<file path="src/rtl/dcp_dump_if.sv">
// Memory read port and UART transmit byte stream shared by the dump engine.
// master = dump engine, slave = memory/transmitter side.
interface dcp_dump_if #(
   parameter int ADDR_W = 32,
   parameter int DATA_W = 32
) ();
   logic [ADDR_W-1:0] mem_addr;
   logic              mem_rd;
   logic [DATA_W-1:0] mem_rdata;
   logic [7:0]        d_tx;
   logic              vld_tx;
   logic              rdy_tx;

   modport master (
      output mem_addr, mem_rd, d_tx, vld_tx,
      input  mem_rdata, rdy_tx
   );

   modport slave (
      input  mem_addr, mem_rd, d_tx, vld_tx,
      output mem_rdata, rdy_tx
   );
endinterface

</file>
<file path="src/rtl/dcp_dump.sv">
// Memory dump engine for the debug unit's D command: reads a block of words
// and streams them as "AAAAAAAA: DDDDDDDD ..." CR LF lines, one byte per handshake.
module dcp_dump #(
   parameter int ADDR_W         = 32,
   parameter int DATA_W         = 32,
   parameter int WORDS_PER_LINE = 4,
   parameter int LINES          = 8
) (
   input  logic              clk,
   input  logic              rst,
   input  logic              we,
   input  logic              use_new,
   input  logic [ADDR_W-1:0] start_addr,
   input  logic [ADDR_W-1:0] last_addr,
   output logic [ADDR_W-1:0] end_addr,
   output logic              busy,
   output logic              finish,
   dcp_dump_if.master        bus
);
   localparam int ADDR_NIB = ADDR_W / 4;
   localparam int DATA_NIB = DATA_W / 4;
   localparam int MAX_NIB  = (ADDR_NIB > DATA_NIB) ? ADDR_NIB : DATA_NIB;
   localparam int NW       = $clog2(MAX_NIB) + 1;
   localparam int WW       = $clog2(WORDS_PER_LINE) + 1;
   localparam int LW       = $clog2(LINES) + 1;

   localparam logic [NW-1:0] ADDR_LAST = NW'(ADDR_NIB - 1);
   localparam logic [NW-1:0] DATA_LAST = NW'(DATA_NIB - 1);
   localparam logic [WW-1:0] WORD_LAST = WW'(WORDS_PER_LINE - 1);
   localparam logic [LW-1:0] LINE_LAST = LW'(LINES - 1);

   typedef enum logic [3:0] {
      IDLE, PADDR, PCOLON, PSPC, READ, WAIT, PDATA, PSEP, PCR, PLF, DONE
   } state_t;

   state_t            state_reg, state_next;
   logic [ADDR_W-1:0] cur_reg, cur_next;
   logic [DATA_W-1:0] data_reg, data_next;
   logic [NW-1:0]     nib_reg, nib_next;
   logic [WW-1:0]     word_reg, word_next;
   logic [LW-1:0]     line_reg, line_next;
   logic [ADDR_W-1:0] end_addr_reg, end_addr_next;

   logic [ADDR_W-1:0] addr_sh;
   logic [DATA_W-1:0] data_sh;
   logic [7:0]        d_tx_c;
   logic              vld_tx_c;
   logic              mem_rd_c;
   logic [ADDR_W-1:0] mem_addr_c;

   function automatic logic [7:0] hex_char(input logic [3:0] n);
      return (n < 4'd10) ? (8'h30 + {4'h0, n}) : (8'h37 + {4'h0, n});
   endfunction

   always_ff @(posedge clk or posedge rst) begin
      if (rst) begin
         state_reg    <= IDLE;
         cur_reg      <= '0;
         data_reg     <= '0;
         nib_reg      <= '0;
         word_reg     <= '0;
         line_reg     <= '0;
         end_addr_reg <= '0;
      end else begin
         state_reg    <= state_next;
         cur_reg      <= cur_next;
         data_reg     <= data_next;
         nib_reg      <= nib_next;
         word_reg     <= word_next;
         line_reg     <= line_next;
         end_addr_reg <= end_addr_next;
      end
   end

   always_comb begin
      state_next    = state_reg;
      cur_next      = cur_reg;
      data_next     = data_reg;
      nib_next      = nib_reg;
      word_next     = word_reg;
      line_next     = line_reg;
      end_addr_next = end_addr_reg;
      d_tx_c        = 8'h00;
      vld_tx_c      = 1'b0;
      mem_rd_c      = 1'b0;
      mem_addr_c    = '0;
      // nib_reg indexes the digit being shown, counting down from the MSB nibble
      addr_sh       = cur_reg >> {nib_reg, 2'b00};
      data_sh       = data_reg >> {nib_reg, 2'b00};

      case (state_reg)
         IDLE: begin
            if (we) begin
               cur_next   = use_new ? start_addr : last_addr + ADDR_W'(1);
               word_next  = '0;
               line_next  = '0;
               nib_next   = ADDR_LAST;
               state_next = PADDR;
            end
         end
         PADDR: begin
            vld_tx_c = 1'b1;
            d_tx_c   = hex_char(addr_sh[3:0]);
            if (bus.rdy_tx) begin
               if (nib_reg == '0) state_next = PCOLON;
               else               nib_next   = nib_reg - NW'(1);
            end
         end
         PCOLON: begin
            vld_tx_c = 1'b1;
            d_tx_c   = 8'h3A;
            if (bus.rdy_tx) state_next = PSPC;
         end
         PSPC: begin
            vld_tx_c = 1'b1;
            d_tx_c   = 8'h20;
            if (bus.rdy_tx) state_next = READ;
         end
         READ: begin
            mem_rd_c   = 1'b1;
            mem_addr_c = cur_reg;
            state_next = WAIT;
         end
         WAIT: begin
            data_next  = bus.mem_rdata;
            nib_next   = DATA_LAST;
            state_next = PDATA;
         end
         PDATA: begin
            vld_tx_c = 1'b1;
            d_tx_c   = hex_char(data_sh[3:0]);
            if (bus.rdy_tx) begin
               if (nib_reg != '0) begin
                  nib_next = nib_reg - NW'(1);
               end else if (word_reg != WORD_LAST) begin
                  cur_next   = cur_reg + ADDR_W'(1);
                  word_next  = word_reg + WW'(1);
                  state_next = PSEP;
               end else begin
                  state_next = PCR;
               end
            end
         end
         PSEP: begin
            vld_tx_c = 1'b1;
            d_tx_c   = 8'h20;
            if (bus.rdy_tx) state_next = READ;
         end
         PCR: begin
            vld_tx_c = 1'b1;
            d_tx_c   = 8'h0D;
            if (bus.rdy_tx) state_next = PLF;
         end
         PLF: begin
            vld_tx_c = 1'b1;
            d_tx_c   = 8'h0A;
            if (bus.rdy_tx) begin
               if (line_reg != LINE_LAST) begin
                  cur_next   = cur_reg + ADDR_W'(1);
                  line_next  = line_reg + LW'(1);
                  word_next  = '0;
                  nib_next   = ADDR_LAST;
                  state_next = PADDR;
               end else begin
                  end_addr_next = cur_reg;
                  state_next    = DONE;
               end
            end
         end
         DONE:    state_next = IDLE;
         default: state_next = IDLE;
      endcase
   end

   assign bus.d_tx     = d_tx_c;
   assign bus.vld_tx   = vld_tx_c;
   assign bus.mem_rd   = mem_rd_c;
   assign bus.mem_addr = mem_addr_c;
   assign end_addr     = end_addr_reg;
   assign busy         = (state_reg != IDLE) && (state_reg != DONE);
   assign finish       = (state_reg == DONE);
endmodule

</file>
<file path="src/flat_wrapper.sv">
// flat-port wrapper written by rule: the top's interface ports become plain ports
module dcp_dump_flat 
#(
   parameter int ADDR_W         = 32,
   parameter int DATA_W         = 32,
   parameter int WORDS_PER_LINE = 4,
   parameter int LINES          = 8
)
  (clk, rst, we, use_new, start_addr, last_addr, end_addr, busy, finish, bus_mem_addr, bus_mem_rd, bus_d_tx, bus_vld_tx, bus_mem_rdata, bus_rdy_tx);
  dcp_dump_if #(.ADDR_W(ADDR_W), .DATA_W(DATA_W)) bus_i ();
  input  logic clk;
  input  logic rst;
  input  logic we;
  input  logic use_new;
  input  logic [ADDR_W-1:0] start_addr;
  input  logic [ADDR_W-1:0] last_addr;
  output logic [ADDR_W-1:0] end_addr;
  output logic busy;
  output logic finish;
  output wire logic [$bits(bus_i.mem_addr)-1:0] bus_mem_addr;
  output wire logic [$bits(bus_i.mem_rd)-1:0] bus_mem_rd;
  output wire logic [$bits(bus_i.d_tx)-1:0] bus_d_tx;
  output wire logic [$bits(bus_i.vld_tx)-1:0] bus_vld_tx;
  input wire logic [$bits(bus_i.mem_rdata)-1:0] bus_mem_rdata;
  input wire logic [$bits(bus_i.rdy_tx)-1:0] bus_rdy_tx;
  assign bus_mem_addr = bus_i.mem_addr;
  assign bus_mem_rd = bus_i.mem_rd;
  assign bus_d_tx = bus_i.d_tx;
  assign bus_vld_tx = bus_i.vld_tx;
  assign bus_i.mem_rdata = bus_mem_rdata;
  assign bus_i.rdy_tx = bus_rdy_tx;
  dcp_dump #(.ADDR_W(ADDR_W), .DATA_W(DATA_W), .WORDS_PER_LINE(WORDS_PER_LINE), .LINES(LINES)) u_core (.clk(clk), .rst(rst), .we(we), .use_new(use_new), .start_addr(start_addr), .last_addr(last_addr), .end_addr(end_addr), .busy(busy), .finish(finish), .bus(bus_i));
endmodule
</file>
<file path="config.mk">
export PLATFORM = ihp-sg13g2
export DESIGN_NAME = dcp_dump_flat
export DESIGN_NICKNAME = d
export VERILOG_FILES = /design/src/rtl/dcp_dump_if.sv /design/src/rtl/dcp_dump.sv /design/src/flat_wrapper.sv
export SDC_FILE = /design/constraint.sdc
export NUM_CORES = 1
export LEC_CHECK = 0
export ABC_AREA = 1
export BUFFER_PORTS_ARGS = -buffer_cell sg13g2_buf_2
export CAP_MARGIN = 40
export CORE_MARGIN = 17
export CORE_UTILIZATION = 60
export CTS_CLUSTER_SIZE = 8
export DETAILED_ROUTE_END_ITERATION = 7
export PLACE_DENSITY = 0.89
export SYNTH_ARGS = -nofsm -noshare
export SYNTH_HDL_FRONTEND = slang
export SYNTH_SLANG_ARGS = --single-unit
</file>
<file path="constraint.sdc">
create_clock -name clk -period 6.1 [get_ports clk]
set_input_delay 0.61 -clock clk [delete_from_list [all_inputs] [get_ports clk]]
set_output_delay 0.61 -clock clk [all_outputs]
set_load 0.05 [all_outputs]
</file>
==> results of run 1 <==
-- critical path: stages, from the launching register on --
cell             delay, ps
sg13g2_dfrbpq_1        200
sg13g2_nand2_2          90
sg13g2_nor3_1          270
sg13g2_nand4_1         300
sg13g2_nor3_2          180
sg13g2_nand4_1         260
sg13g2_nor3_2          180
sg13g2_nand4_1         220
sg13g2_nor3_1          240
sg13g2_nand4_1         240
sg13g2_nor3_2          170
sg13g2_nand4_1         210
sg13g2_nor3_2          180
sg13g2_nand3_1         140
sg13g2_nand2_1          60
sg13g2_nand3_1          90
sg13g2_nand2_1          70
sg13g2_nand2_2          50
sg13g2_nand2_2          30
-- synth_stat cells --
cell | n | area, um^2
sg13g2_and3_1 | 1 | 12.7
sg13g2_inv_1 | 109 | 593
sg13g2_a221oi_1 | 4 | 58.1
sg13g2_buf_8 | 2 | 47.2
sg13g2_a21o_1 | 16 | 203
sg13g2_nand3_1 | 31 | 281
sg13g2_nand2_1 | 92 | 668
sg13g2_and2_1 | 2 | 18.1
sg13g2_nand2_2 | 4 | 43.5
sg13g2_dfrbpq_1 | 111 | 5440
sg13g2_o21ai_1 | 118 | 1070
sg13g2_xor2_1 | 5 | 72.6
sg13g2_nand4_1 | 13 | 142
sg13g2_tielo | 1 | 7.26
sg13g2_a21oi_1 | 73 | 662
sg13g2_mux2_1 | 27 | 490
sg13g2_a22oi_1 | 35 | 380
sg13g2_nor3_1 | 20 | 181
sg13g2_nor3_2 | 10 | 163
sg13g2_xnor2_1 | 13 | 189
sg13g2_inv_2 | 2 | 14.5
sg13g2_nor2b_1 | 7 | 63.5
sg13g2_buf_1 | 39 | 283
sg13g2_nand2b_1 | 20 | 181
sg13g2_nor2_1 | 124 | 900
sg13g2_buf_4 | 5 | 72.6
-- power by group --
group | switching (mW) | internal, mW | total (mW)
sequential | 0.114 | 1.31 | 1.42
clock | 0.201 | 0.393 | 0.594
combinational | 0.775 | 0.381 | 1.16
-- through the flow --
| step | utilization [%] | setup slack [ps] | hold WS [ps] | cells |
|---|---|---|---|---|
| 6_report | 73.9 | 2830 | 282 | 1101 |
| 5_1_grt | 73.9 | 2480 | 297 | 1101 |
| 4_1_cts | 73.9 | 2900 | 280 | 1101 |
| 3_5_place_dp | 70.1 | 2590 | 268 | 1083 |
| 3_3_place_gp | 70.1 | 2710 | 266 | 1083 |
| 2_1_floorplan | - | 3100 | 258 | 884 |
-- path summary, 6_finish.rpt --
check | start | to | slack [ps] | depth (start not counted)
worst max-delay path | u_core.cur_reg[1] | u_core.cur_reg[31] | 2830 | 18
worst min-delay path | u_core.line_reg[3] | u_core.line_reg[3] | 280 | 1
worst max register to register | u_core.cur_reg[1] | u_core.cur_reg[31] | 2830 | 18
worst min register to register | u_core.line_reg[3] | u_core.line_reg[3] | 280 | 1
max in group asynchronous | rst | u_core.data_reg[23] | 4450 | 6
min in group asynchronous | rst | u_core.end_addr[6] | 690 | 2
-- layer usage --
metal   routed length [um]  vias up  track usage (%)
Metal5                  11        -                0
Metal4                1620        4            0.535
Metal3               12900      260             19.6
Metal2               14500     3108             31.2
Metal1                   -     3470                -
-- final cells by class --
class                   count  area (um^2)
multi-input cells         615         5780
tie cells                   1         7.26
clock inverters             1         5.44
clock buffers              17          749
inverters                 111          608
repair buffers            245         2100
flip-flops and latches    111         5440
fillers                   909         5190
-- cell families after synthesis --
logic type,after synthesis
and+or+nand+nor,324
AOI/OAI and AO/OA,246
buffers and inverters,157
DFF,111
muxes,27
xor gates and xnor gates,18
other,1
==> implementation parameters, run 1 <==
Parameter                              Value

Job
  Count of max-cap constraint violations    0

Die
  Vertical die dimension    ~180 um
  Starting density of the core    just over 60%
  Core area    just under 20000 um^2
  Total die area    around 31000 um^2
  Inserted tap cell count    0
  I/O Pins    between 150 and 200
  Row count    37
  Die width    177 um

Synthesis
  Number of distinct library cells after synthesis    26
  Multiplexer fraction of the synthesized cell area    between 4 and 5%
  Post-synthesis compound-gate area fraction    between 10% and 20%
  Number of synthesized register bits    111
  Post-synthesis share of cell area spent on xor and xnor gates    between 2 and 2.5%
  Synth Area per Inst    approximately 14 um^2
  Largest family of logic cells by synthesized area    simple AND/OR/NAND/NOR gates
  Mapped Nets    a little under 1000
  Simple-gate share of the synthesized area    between 20 and 25%
  Mapped Cells    between 800 and 900
  Portion of the post-synthesis area used by sequential elements    about 44%
  Count of synthesis-stage warnings from yosys    1
  Post-synthesis instance area    12200 um^2

Outcome
  Violations in the final reports    max-fanout violations
  Result of the run    finished with violations

Worst setup path
  Kind of start point of the critical path    flip-flop
  CP endpoint kind    flip-flop
  Worst Path Class, Setup    reg2reg
  WP data required    approximately 6300 ps
  Maximum fanout encountered on the critical timing path    5
  Data arrival time at the worst-slack endpoint    around 3500 ps

Routing
  Overall via count from detail_route    6842
  Via density per instance    between 6 and 7
  Initial DRC Count    ~470
  Antenna-violating nets left    0
  DR pass1 iterations    5
  Final routed wirelength across all metal layers    just under 30000 um
  DRC    0
  Average wire per standard cell    about 26 um

Clocking
  Clock tree from TritonCTS    built
  Library cell used as clock root buffer    sg13g2_buf_8
  Clock-pin slew on the worst setup and hold paths    around 30 ps
  Sink Count    between 100 and 150
  Clock buffer depth    2
  PostCTS Resize Cnt    0
  H-tree Lvls    4
  Number of buffers inserted by post-CTS setup repair    0
  Post-CTS Hold Buffers    0
  Inserted Clock Buffers    17
  Later-pin clock latency in the skew report    300 ps

Timing
  Number of max-fanout violations in the final report    1
  Worst-margin pin slew    ~530 ps
  Slew Limit Headroom    about four fifths
  Final critical delay including setup and external delays    about 3300 ps
  Accumulated negative setup slack    0 ps
  Worst-case clock skew    between 4 and 5 ps
  Final-report hold violation count    0
  Max Clk Rate    0.305 GHz
  Crit share post-route    about 54%
  Number of failing setup endpoints in the final timing report    0
  Max-slew violation count    0
  Setup repair after global routing missed its margin    false

Placement
  Instance area at placement    roughly 14000 um^2
  Routability congestion estimate    around 0.57
  Buffers added on ports    roughly 180
  Half-perimeter wire length after detailed placement    roughly 23000 um

Worst hold path
  Path category of the worst min-delay check    reg2reg

GRT
  Gr usage total    about an eighth
  Via count of the first global-routing pass    just under 7000
  Global-route wire length before repair    between 40000 and 50000 um
  Gr ovfl total    0
  Number of antenna violations at the first check in global routing    0
  Maximum number of pins on one net before global-route repair    17

Cells and area
  Post-layout net count    between 1000 and 1500
  Relative area change from synthesis to final layout    20.0%
  Proportion of layout cells with a drive suffix above 1    a little under a fifth
  Final Cell Area    between 10000 and 15000 um^2
  Antenna cells    0
  Most frequent standard cell in the layout excluding fill and tap cells    sg13g2_buf_2
  Top library cells by usage in the layout, fill and taps aside    sg13g2_buf_2, sg13g2_nor2_1, sg13g2_o21ai_1, sg13g2_dfrbpq_1, sg13g2_inv_1

Power
  VDD IR-drop max    approximately 3.6 mV
  Pleak    approximately 430 nW
  Power per cell area    about 220 nW/um^2
  Overall power after layout    3.17 mW
No activity file was read; power rests on OpenSTA's default activity.
==> run 2: changes to the inputs <==
--- a/config.mk
+++ b/config.mk
@@ -9,10 +9,10 @@
 export BUFFER_PORTS_ARGS = -buffer_cell sg13g2_buf_2
 export CAP_MARGIN = 40
 export CORE_MARGIN = 17
-export CORE_UTILIZATION = 60
+export CORE_UTILIZATION = 55
 export CTS_CLUSTER_SIZE = 8
 export DETAILED_ROUTE_END_ITERATION = 7
-export PLACE_DENSITY = 0.89
+export PLACE_DENSITY = 0.82
 export SYNTH_ARGS = -nofsm -noshare
 export SYNTH_HDL_FRONTEND = slang
 export SYNTH_SLANG_ARGS = --single-unit
==> constraint.sdc (replaced) <==
create_clock -name clk -period 3.23 [get_ports clk]
set_input_delay 0.323 -clock clk [delete_from_list [all_inputs] [get_ports clk]]
set_output_delay 0.323 -clock clk [all_outputs]
set_load 0.05 [all_outputs]
==> run 2 against run 1 <==
Effect of this change:
- the flow still finishes with violations (max-fanout violations)
- clock skew is 0.59 ps higher
- utilization shrank 4.8 points
- via count down 0.13%
- sequential cell count unchanged
- sequential power rose by 88%
- design area increased by 0.58%
- register-to-register slack worse by 2600 ps
- non-clock buffer count increased by 10
- global-route usage fell by 0.86 points
- clock power increased by 89%
- first-iteration DRC count decreased by 10%
- worst setup slack lost 2600 ps
==> implementation parameters, run 2 (same netlist as run 1, synthesis figures left out) <==
Parameter                              Value

Die
  Core area    21400 um^2 (+7.6%)
  Row count    38 (+2.7%)
  Total die area    33500 um^2 (+7.3%)
  Die width    183 um (+3.6%)
  Vertical die dimension    183 um (+3.6%)
  I/O Pins    177 (unchanged)
  Inserted tap cell count    0 (unchanged)
  Starting density of the core    57.2% (-4.3 points)

Timing
  Final critical delay including setup and external delays    2970 ps (-300 ps)
  Max-slew violation count    0 (unchanged)
  Number of failing setup endpoints in the final timing report    0 (unchanged)
  Worst-margin pin slew    506 ps (-20.8 ps)
  Slew Limit Headroom    79.8% (+0.83 points)
  Final-report hold violation count    0 (unchanged)
  Worst-case clock skew    5.15 ps (+0.590 ps)
  Crit share post-route    92.1% (+38 points)
  Max Clk Rate    0.336 GHz (+10%)
  Number of max-fanout violations in the final report    1 (unchanged)

Outcome
  Violations in the final reports    max-fanout violations
  Result of the run    finished with violations

Clocking
  Later-pin clock latency in the skew report    290 ps (about the same)
  Sink Count    111 (unchanged)
  H-tree Lvls    4 (unchanged)
  Clock tree from TritonCTS    built
  Clock-pin slew on the worst setup and hold paths    30 ps (about the same)
  Clock buffer depth    2 (unchanged)
  Inserted Clock Buffers    17 (unchanged)
  Library cell used as clock root buffer    sg13g2_buf_8

GRT
  Gr ovfl total    0 (unchanged)
  Via count of the first global-routing pass    6757 (-0.21%)
  Gr usage total    11.6% (-0.86 points)
  Maximum number of pins on one net before global-route repair    17 (unchanged)
  Global-route wire length before repair    45000 um (+0.82%)
  Number of antenna violations at the first check in global routing    0 (unchanged)

Cells and area
  Top library cells by usage in the layout, fill and taps aside    sg13g2_buf_2, sg13g2_nor2_1, sg13g2_o21ai_1, sg13g2_dfrbpq_1, sg13g2_inv_1
  Antenna cells    0 (unchanged)
  Post-layout net count    1213 (+0.83%)
  Final Cell Area    14800 um^2 (+0.58%)
  Proportion of layout cells with a drive suffix above 1    19.1% (+0.19 points)
  Most frequent standard cell in the layout excluding fill and tap cells    sg13g2_buf_2
  Relative area change from synthesis to final layout    20.7%

Worst setup path
  Worst setup path startpoint    u_core.cur_reg[3]
  Worst Path Class, Setup    reg2reg
  Reg2reg start    u_core.cur_reg[3]
  Crit path buf inv count    3 (+3)
  Slowest stage cell on the critical path    sg13g2_nor3_1
  Kind of start point of the critical path    flip-flop
  Maximum fanout encountered on the critical timing path    5 (unchanged)
  Data arrival time at the worst-slack endpoint    3150 ps (-310 ps)
  CP endpoint kind    flip-flop
  Crit-path max cell delay    240 ps (-60 ps)
  WP data required    3410 ps (-2870 ps)
  Worst-path cell chain    inv_1 > nor3_1 > nand4_1 > nor3_2 > nand4_1 > buf_2 > nor3_2 > nand4_1 > buf_2 > nor3_2 > nand4_1 > nor3_2 > nand4_1 > nor3_2 > nand3_1 > nand2_1 > nand3_1 > nand2_1 > nand2_2 > nand2_2
  Dominant delay contributor by cell family on the critical path    simple AND/OR/NAND/NOR gates

Routing
  Final routed wirelength across all metal layers    29500 um (+1.6%)
  Overall via count from detail_route    6833 (-0.13%)
  DRC    0 (unchanged)
  Via density per instance    6.15 (-1.0%)
  Initial DRC Count    426 (-10%)
  Average wire per standard cell    26.6 um (+0.68%)
  DR pass1 iterations    5 (unchanged)
  Antenna-violating nets left    0 (unchanged)

Power
  Power per cell area    404 nW/um^2 (+87%)
  Overall power after layout    5.97 mW (+88%)
  Pleak    509 nW (+20%)
  VDD IR-drop max    5.17 mV (+44%)

Placement
  Routability congestion estimate    0.569 (-0.39%)
  Buffers added on ports    175 (unchanged)
  Instance area at placement    14000 um^2 (+0.33%)
  Half-perimeter wire length after detailed placement    23900 um (+2.0%)

Worst hold path
  Worst min-delay path startpoint    bus_mem_rdata[9]
  Path category of the worst min-delay check    in2reg

Job
  Count of max-cap constraint violations    0 (unchanged)
-- run 2: routing by layer --
metal	GRT usage, %	vias up	routed length, um
Metal1	-	3493	-
Metal2	28.9	3097	14500
Metal3	18.7	238	13600
Metal4	0	5	1380
Metal5	0	-	24
-- run 2: cell type report --
| type | instances | area, um^2 |
|---|---|---|
| fill | 1051 | 6600 |
| multi-input combinational | 615 | 5790 |
| sequential | 111 | 5440 |
| timing repair buffer | 255 | 2170 |
| clock buffer | 17 | 749 |
| inverter | 111 | 608 |
| tie | 1 | 7.26 |
| clock inverter | 1 | 5.44 |
-- run 2: worst paths after layout --
check | to | slack, ps | cells past startpoint
setup / recovery | u_core.cur_reg[31] | 260 | 20
hold / removal | u_core.data_reg[9] | 210 | 3
setup reg to reg | u_core.cur_reg[31] | 260 | 20
hold reg to reg | u_core.line_reg[3] | 280 | 1
max in group asynchronous | u_core.end_addr[15] | 2000 | 6
min in group asynchronous | u_core.state_reg[3] | 360 | 2
-- run 2: per-stage QoR --
| step | instances | setup WS (ps) | setup TNS (ps) | util [%] | hold WS [ps] |
|---|---|---|---|---|---|
| final | 1111 | 255 | 0 | 69.1 | 206 |
| after global routing | 1111 | -7.63 | -7.63 | 69.1 | 171 |
| after CTS | 1107 | 104 | 0 | 68.9 | 183 |
| after detailed placement | 1089 | 164 | 0 | 65.4 | 269 |
| after global placement | 1089 | 365 | 0 | 65.4 | 267 |
| after floorplan | 884 | 517 | 0 | - | 258 |
-- run 2: power breakdown --
group	switching (mW)	internal [mW]	total, mW
logic	1.45	0.725	2.18
registers	0.203	2.47	2.67
clock network	0.380	0.742	1.12
total	2.04	3.93	5.97
-- run 2: repair_timing --
action | in CTS | in global routing
setup buffers | 0 | 4
hold endpoints to repair | 0 | 0
setup endpoints to repair | 0 | 5
resized for setup | 0 | 1
hold buffers | 0 | 0
-- run 2: worst register-to-register path, stage delays in order, from the launching register on --
cell	delay [ps]
sg13g2_dfrbpq_1	190
sg13g2_inv_1	90
sg13g2_nor3_1	240
sg13g2_nand4_1	220
sg13g2_nor3_2	170
sg13g2_nand4_1	140
sg13g2_buf_2	120
sg13g2_nor3_2	130
sg13g2_nand4_1	140
sg13g2_buf_2	120
sg13g2_nor3_2	130
sg13g2_nand4_1	200
sg13g2_nor3_2	160
sg13g2_nand4_1	180
sg13g2_nor3_2	180
sg13g2_nand3_1	150
sg13g2_nand2_1	70
sg13g2_nand3_1	70
sg13g2_nand2_1	70
sg13g2_nand2_2	50
sg13g2_nand2_2	30
==> run 3: changes to the inputs <==
--- a/config.mk
+++ b/config.mk
@@ -12,6 +12,7 @@
 export CORE_UTILIZATION = 55
 export CTS_CLUSTER_SIZE = 8
 export DETAILED_ROUTE_END_ITERATION = 7
+export MAX_ROUTING_LAYER = Metal4
 export PLACE_DENSITY = 0.82
 export SYNTH_ARGS = -nofsm -noshare
 export SYNTH_HDL_FRONTEND = slang
==> run 3 against run 2 <==
Effect of this change:
- the flow still finishes with violations (max-fanout violations)
- sequential share of layout area is the same
- clock skew is essentially flat
- sequential cell count is the same
- power grew 0.11%
- via count shrank 0.35%
- critical endpoint unchanged
==> implementation parameters, run 3 (same netlist as run 1, synthesis figures left out) <==
Parameter                              Value

Worst setup path
  CP endpoint kind    flip-flop
  Data arrival time at the worst-slack endpoint    3190 ps (+40 ps)
  Dominant delay contributor by cell family on the critical path    simple AND/OR/NAND/NOR gates
  Slowest stage cell on the critical path    sg13g2_nor3_1
  Maximum fanout encountered on the critical timing path    5 (unchanged)
  Worst Path Class, Setup    reg2reg
  Kind of start point of the critical path    flip-flop
  WP data required    3410 ps (about the same)
  Crit-path max cell delay    240 ps (about the same)
  Worst-path cell chain    inv_1 > nor3_1 > nand4_1 > nor3_2 > nand4_1 > buf_2 > nor3_2 > nand4_1 > buf_2 > nor3_2 > nand4_1 > nor3_2 > nand4_1 > nor3_2 > nand3_1 > nand2_1 > nand3_1 > nand2_1 > nand2_2 > nand2_2
  Crit path buf inv count    3 (unchanged)

Worst hold path
  Path category of the worst min-delay check    in2reg

GRT
  Maximum number of pins on one net before global-route repair    17 (unchanged)
  Via count of the first global-routing pass    6789 (+0.47%)
  Number of antenna violations at the first check in global routing    0 (unchanged)
  Global-route wire length before repair    45200 um (+0.34%)
  Gr ovfl total    0 (unchanged)
  Gr usage total    16.2% (+4.5 points)

Routing
  Average wire per standard cell    26.6 um (about the same)
  Via density per instance    6.13 (-0.35%)
  Initial DRC Count    377 (-12%)
  Final routed wirelength across all metal layers    29500 um (about the same)
  Antenna-violating nets left    0 (unchanged)
  DRC    0 (unchanged)
  Overall via count from detail_route    6809 (-0.35%)
  DR pass1 iterations    5 (unchanged)

Power
  VDD IR-drop max    5.15 mV (-0.47%)
  Pleak    509 nW (unchanged)
  Overall power after layout    5.98 mW (+0.11%)
  Power per cell area    405 nW/um^2 (+0.11%)

Timing
  Max-slew violation count    0 (unchanged)
  Final-report hold violation count    0 (unchanged)
  Number of failing setup endpoints in the final timing report    0 (unchanged)
  Worst-case clock skew    4.74 ps (-0.409 ps)
  Slew Limit Headroom    79.7% (-0.16 points)
  Crit share post-route    93.1% (+1.0 points)
  Final critical delay including setup and external delays    3010 ps (+33.8 ps)
  Worst-margin pin slew    510 ps (+3.91 ps)
  Number of max-fanout violations in the final report    1 (unchanged)
  Max Clk Rate    0.332 GHz (-1.1%)

Cells and area
  Util after Layout    69.1% (unchanged)
  Post-layout net count    1213 (unchanged)
  Proportion of layout cells with a drive suffix above 1    19.1% (unchanged)
  Antenna cells    0 (unchanged)
  Final Cell Area    14800 um^2 (unchanged)
  Relative area change from synthesis to final layout    20.7% (unchanged)
  Post-Layout Cell Count    1111 (unchanged)
  Top library cells by usage in the layout, fill and taps aside    sg13g2_buf_2, sg13g2_nor2_1, sg13g2_o21ai_1, sg13g2_dfrbpq_1, sg13g2_inv_1
  Most frequent standard cell in the layout excluding fill and tap cells    sg13g2_buf_2

Die
  I/O Pins    177 (unchanged)
  Die width    183 um (unchanged)
  Core area    21400 um^2 (unchanged)
  Vertical die dimension    183 um (unchanged)
  Starting density of the core    57.2% (unchanged)
  Row count    38 (unchanged)
  Inserted tap cell count    0 (unchanged)
  Total die area    33500 um^2 (unchanged)

Placement
  Cell total after placement    1089 (unchanged)
  Buffers added on ports    175 (unchanged)
  Routability congestion estimate    0.712 (+25%)
  Instance area at placement    14000 um^2 (unchanged)
  Half-perimeter wire length after detailed placement    23900 um (unchanged)

Clocking
  Library cell used as clock root buffer    sg13g2_buf_8
  Inserted Clock Buffers    17 (unchanged)
  Clock tree from TritonCTS    built
  Clock buffer depth    2 (unchanged)
  Clock-pin slew on the worst setup and hold paths    30 ps (about the same)
  H-tree Lvls    4 (unchanged)
  Sink Count    111 (unchanged)
  Later-pin clock latency in the skew report    300 ps (about the same)

Outcome
  Violations in the final reports    max-fanout violations
  Result of the run    finished with violations

Job
  Count of max-cap constraint violations    0 (unchanged)
==> run 3: cell counts in the layout (fill, tap and decap cells not counted) <==
Identical to the previous run, type by type.
==> run 3: metal layers <==
layer,share of wire [%],wire length [um],vias to the layer above,global-route usage (%)
Metal1,-,-,3493,-
Metal2,48,14300,3067,28.9
Metal3,46,13700,249,18.8
Metal4,5.2,1540,0,0
Metal5,0,0,-,-
==> run 3: cell type report <==
class	count	area, um^2
Clock buffer	17	749
Timing Repair Buffer	255	2170
Clock inverter	1	5.44
Fill cell	1051	6600
Sequential cell	111	5440
Tie cell	1	7.26
Multi-Input combinational cell	615	5790
Inverter	111	608
==> run 3: final timing paths <==
path	startpoint	to	slack, ps	cells past startpoint
hold / removal	bus_mem_rdata[9]	u_core.data_reg[9]	200	3
hold reg to reg	u_core.line_reg[3]	u_core.line_reg[3]	280	1
max in group asynchronous	rst	u_core.end_addr[15]	2000	6
setup reg to reg	u_core.cur_reg[3]	u_core.cur_reg[31]	220	20
setup / recovery	u_core.cur_reg[3]	u_core.cur_reg[31]	220	20
min in group asynchronous	rst	u_core.state_reg[3]	360	2
==> run 3: report_power, final <==
group	internal, mW	switching (mW)
logic	0.725	1.46
registers	2.47	0.203
clock network	0.742	0.381
==> run 3: per-stage QoR <==
step | setup WS (ps) | setup TNS [ps] | hold slack (ps)
2_1_floorplan | 517 | 0 | 258
3_3_place_gp | 365 | 0 | 267
3_5_place_dp | 164 | 0 | 269
4_1_cts | 104 | 0 | 183
5_1_grt | -6.94 | -6.94 | 171
6_report | 221 | 0 | 203
==> run 3: repair_timing <==
item | 4_1_cts | 5_1_grt
hold buffers | 0 | 0
resized for setup | 0 | 1
setup endpoints to repair | 0 | 5
setup buffers | 0 | 4
==> run 3: worst reg2reg max path: stages (launching register included) <==
cell             delay, ps
sg13g2_dfrbpq_1        190
sg13g2_inv_1            90
sg13g2_nor3_1          240
sg13g2_nand4_1         230
sg13g2_nor3_2          170
sg13g2_nand4_1         140
sg13g2_buf_2           120
sg13g2_nor3_2          130
sg13g2_nand4_1         140
sg13g2_buf_2           120
sg13g2_nor3_2          130
sg13g2_nand4_1         210
sg13g2_nor3_2          160
sg13g2_nand4_1         180
sg13g2_nor3_2          180
sg13g2_nand3_1         150
sg13g2_nand2_1          70
sg13g2_nand3_1          80
sg13g2_nand2_1          70
sg13g2_nand2_2          50
sg13g2_nand2_2          30
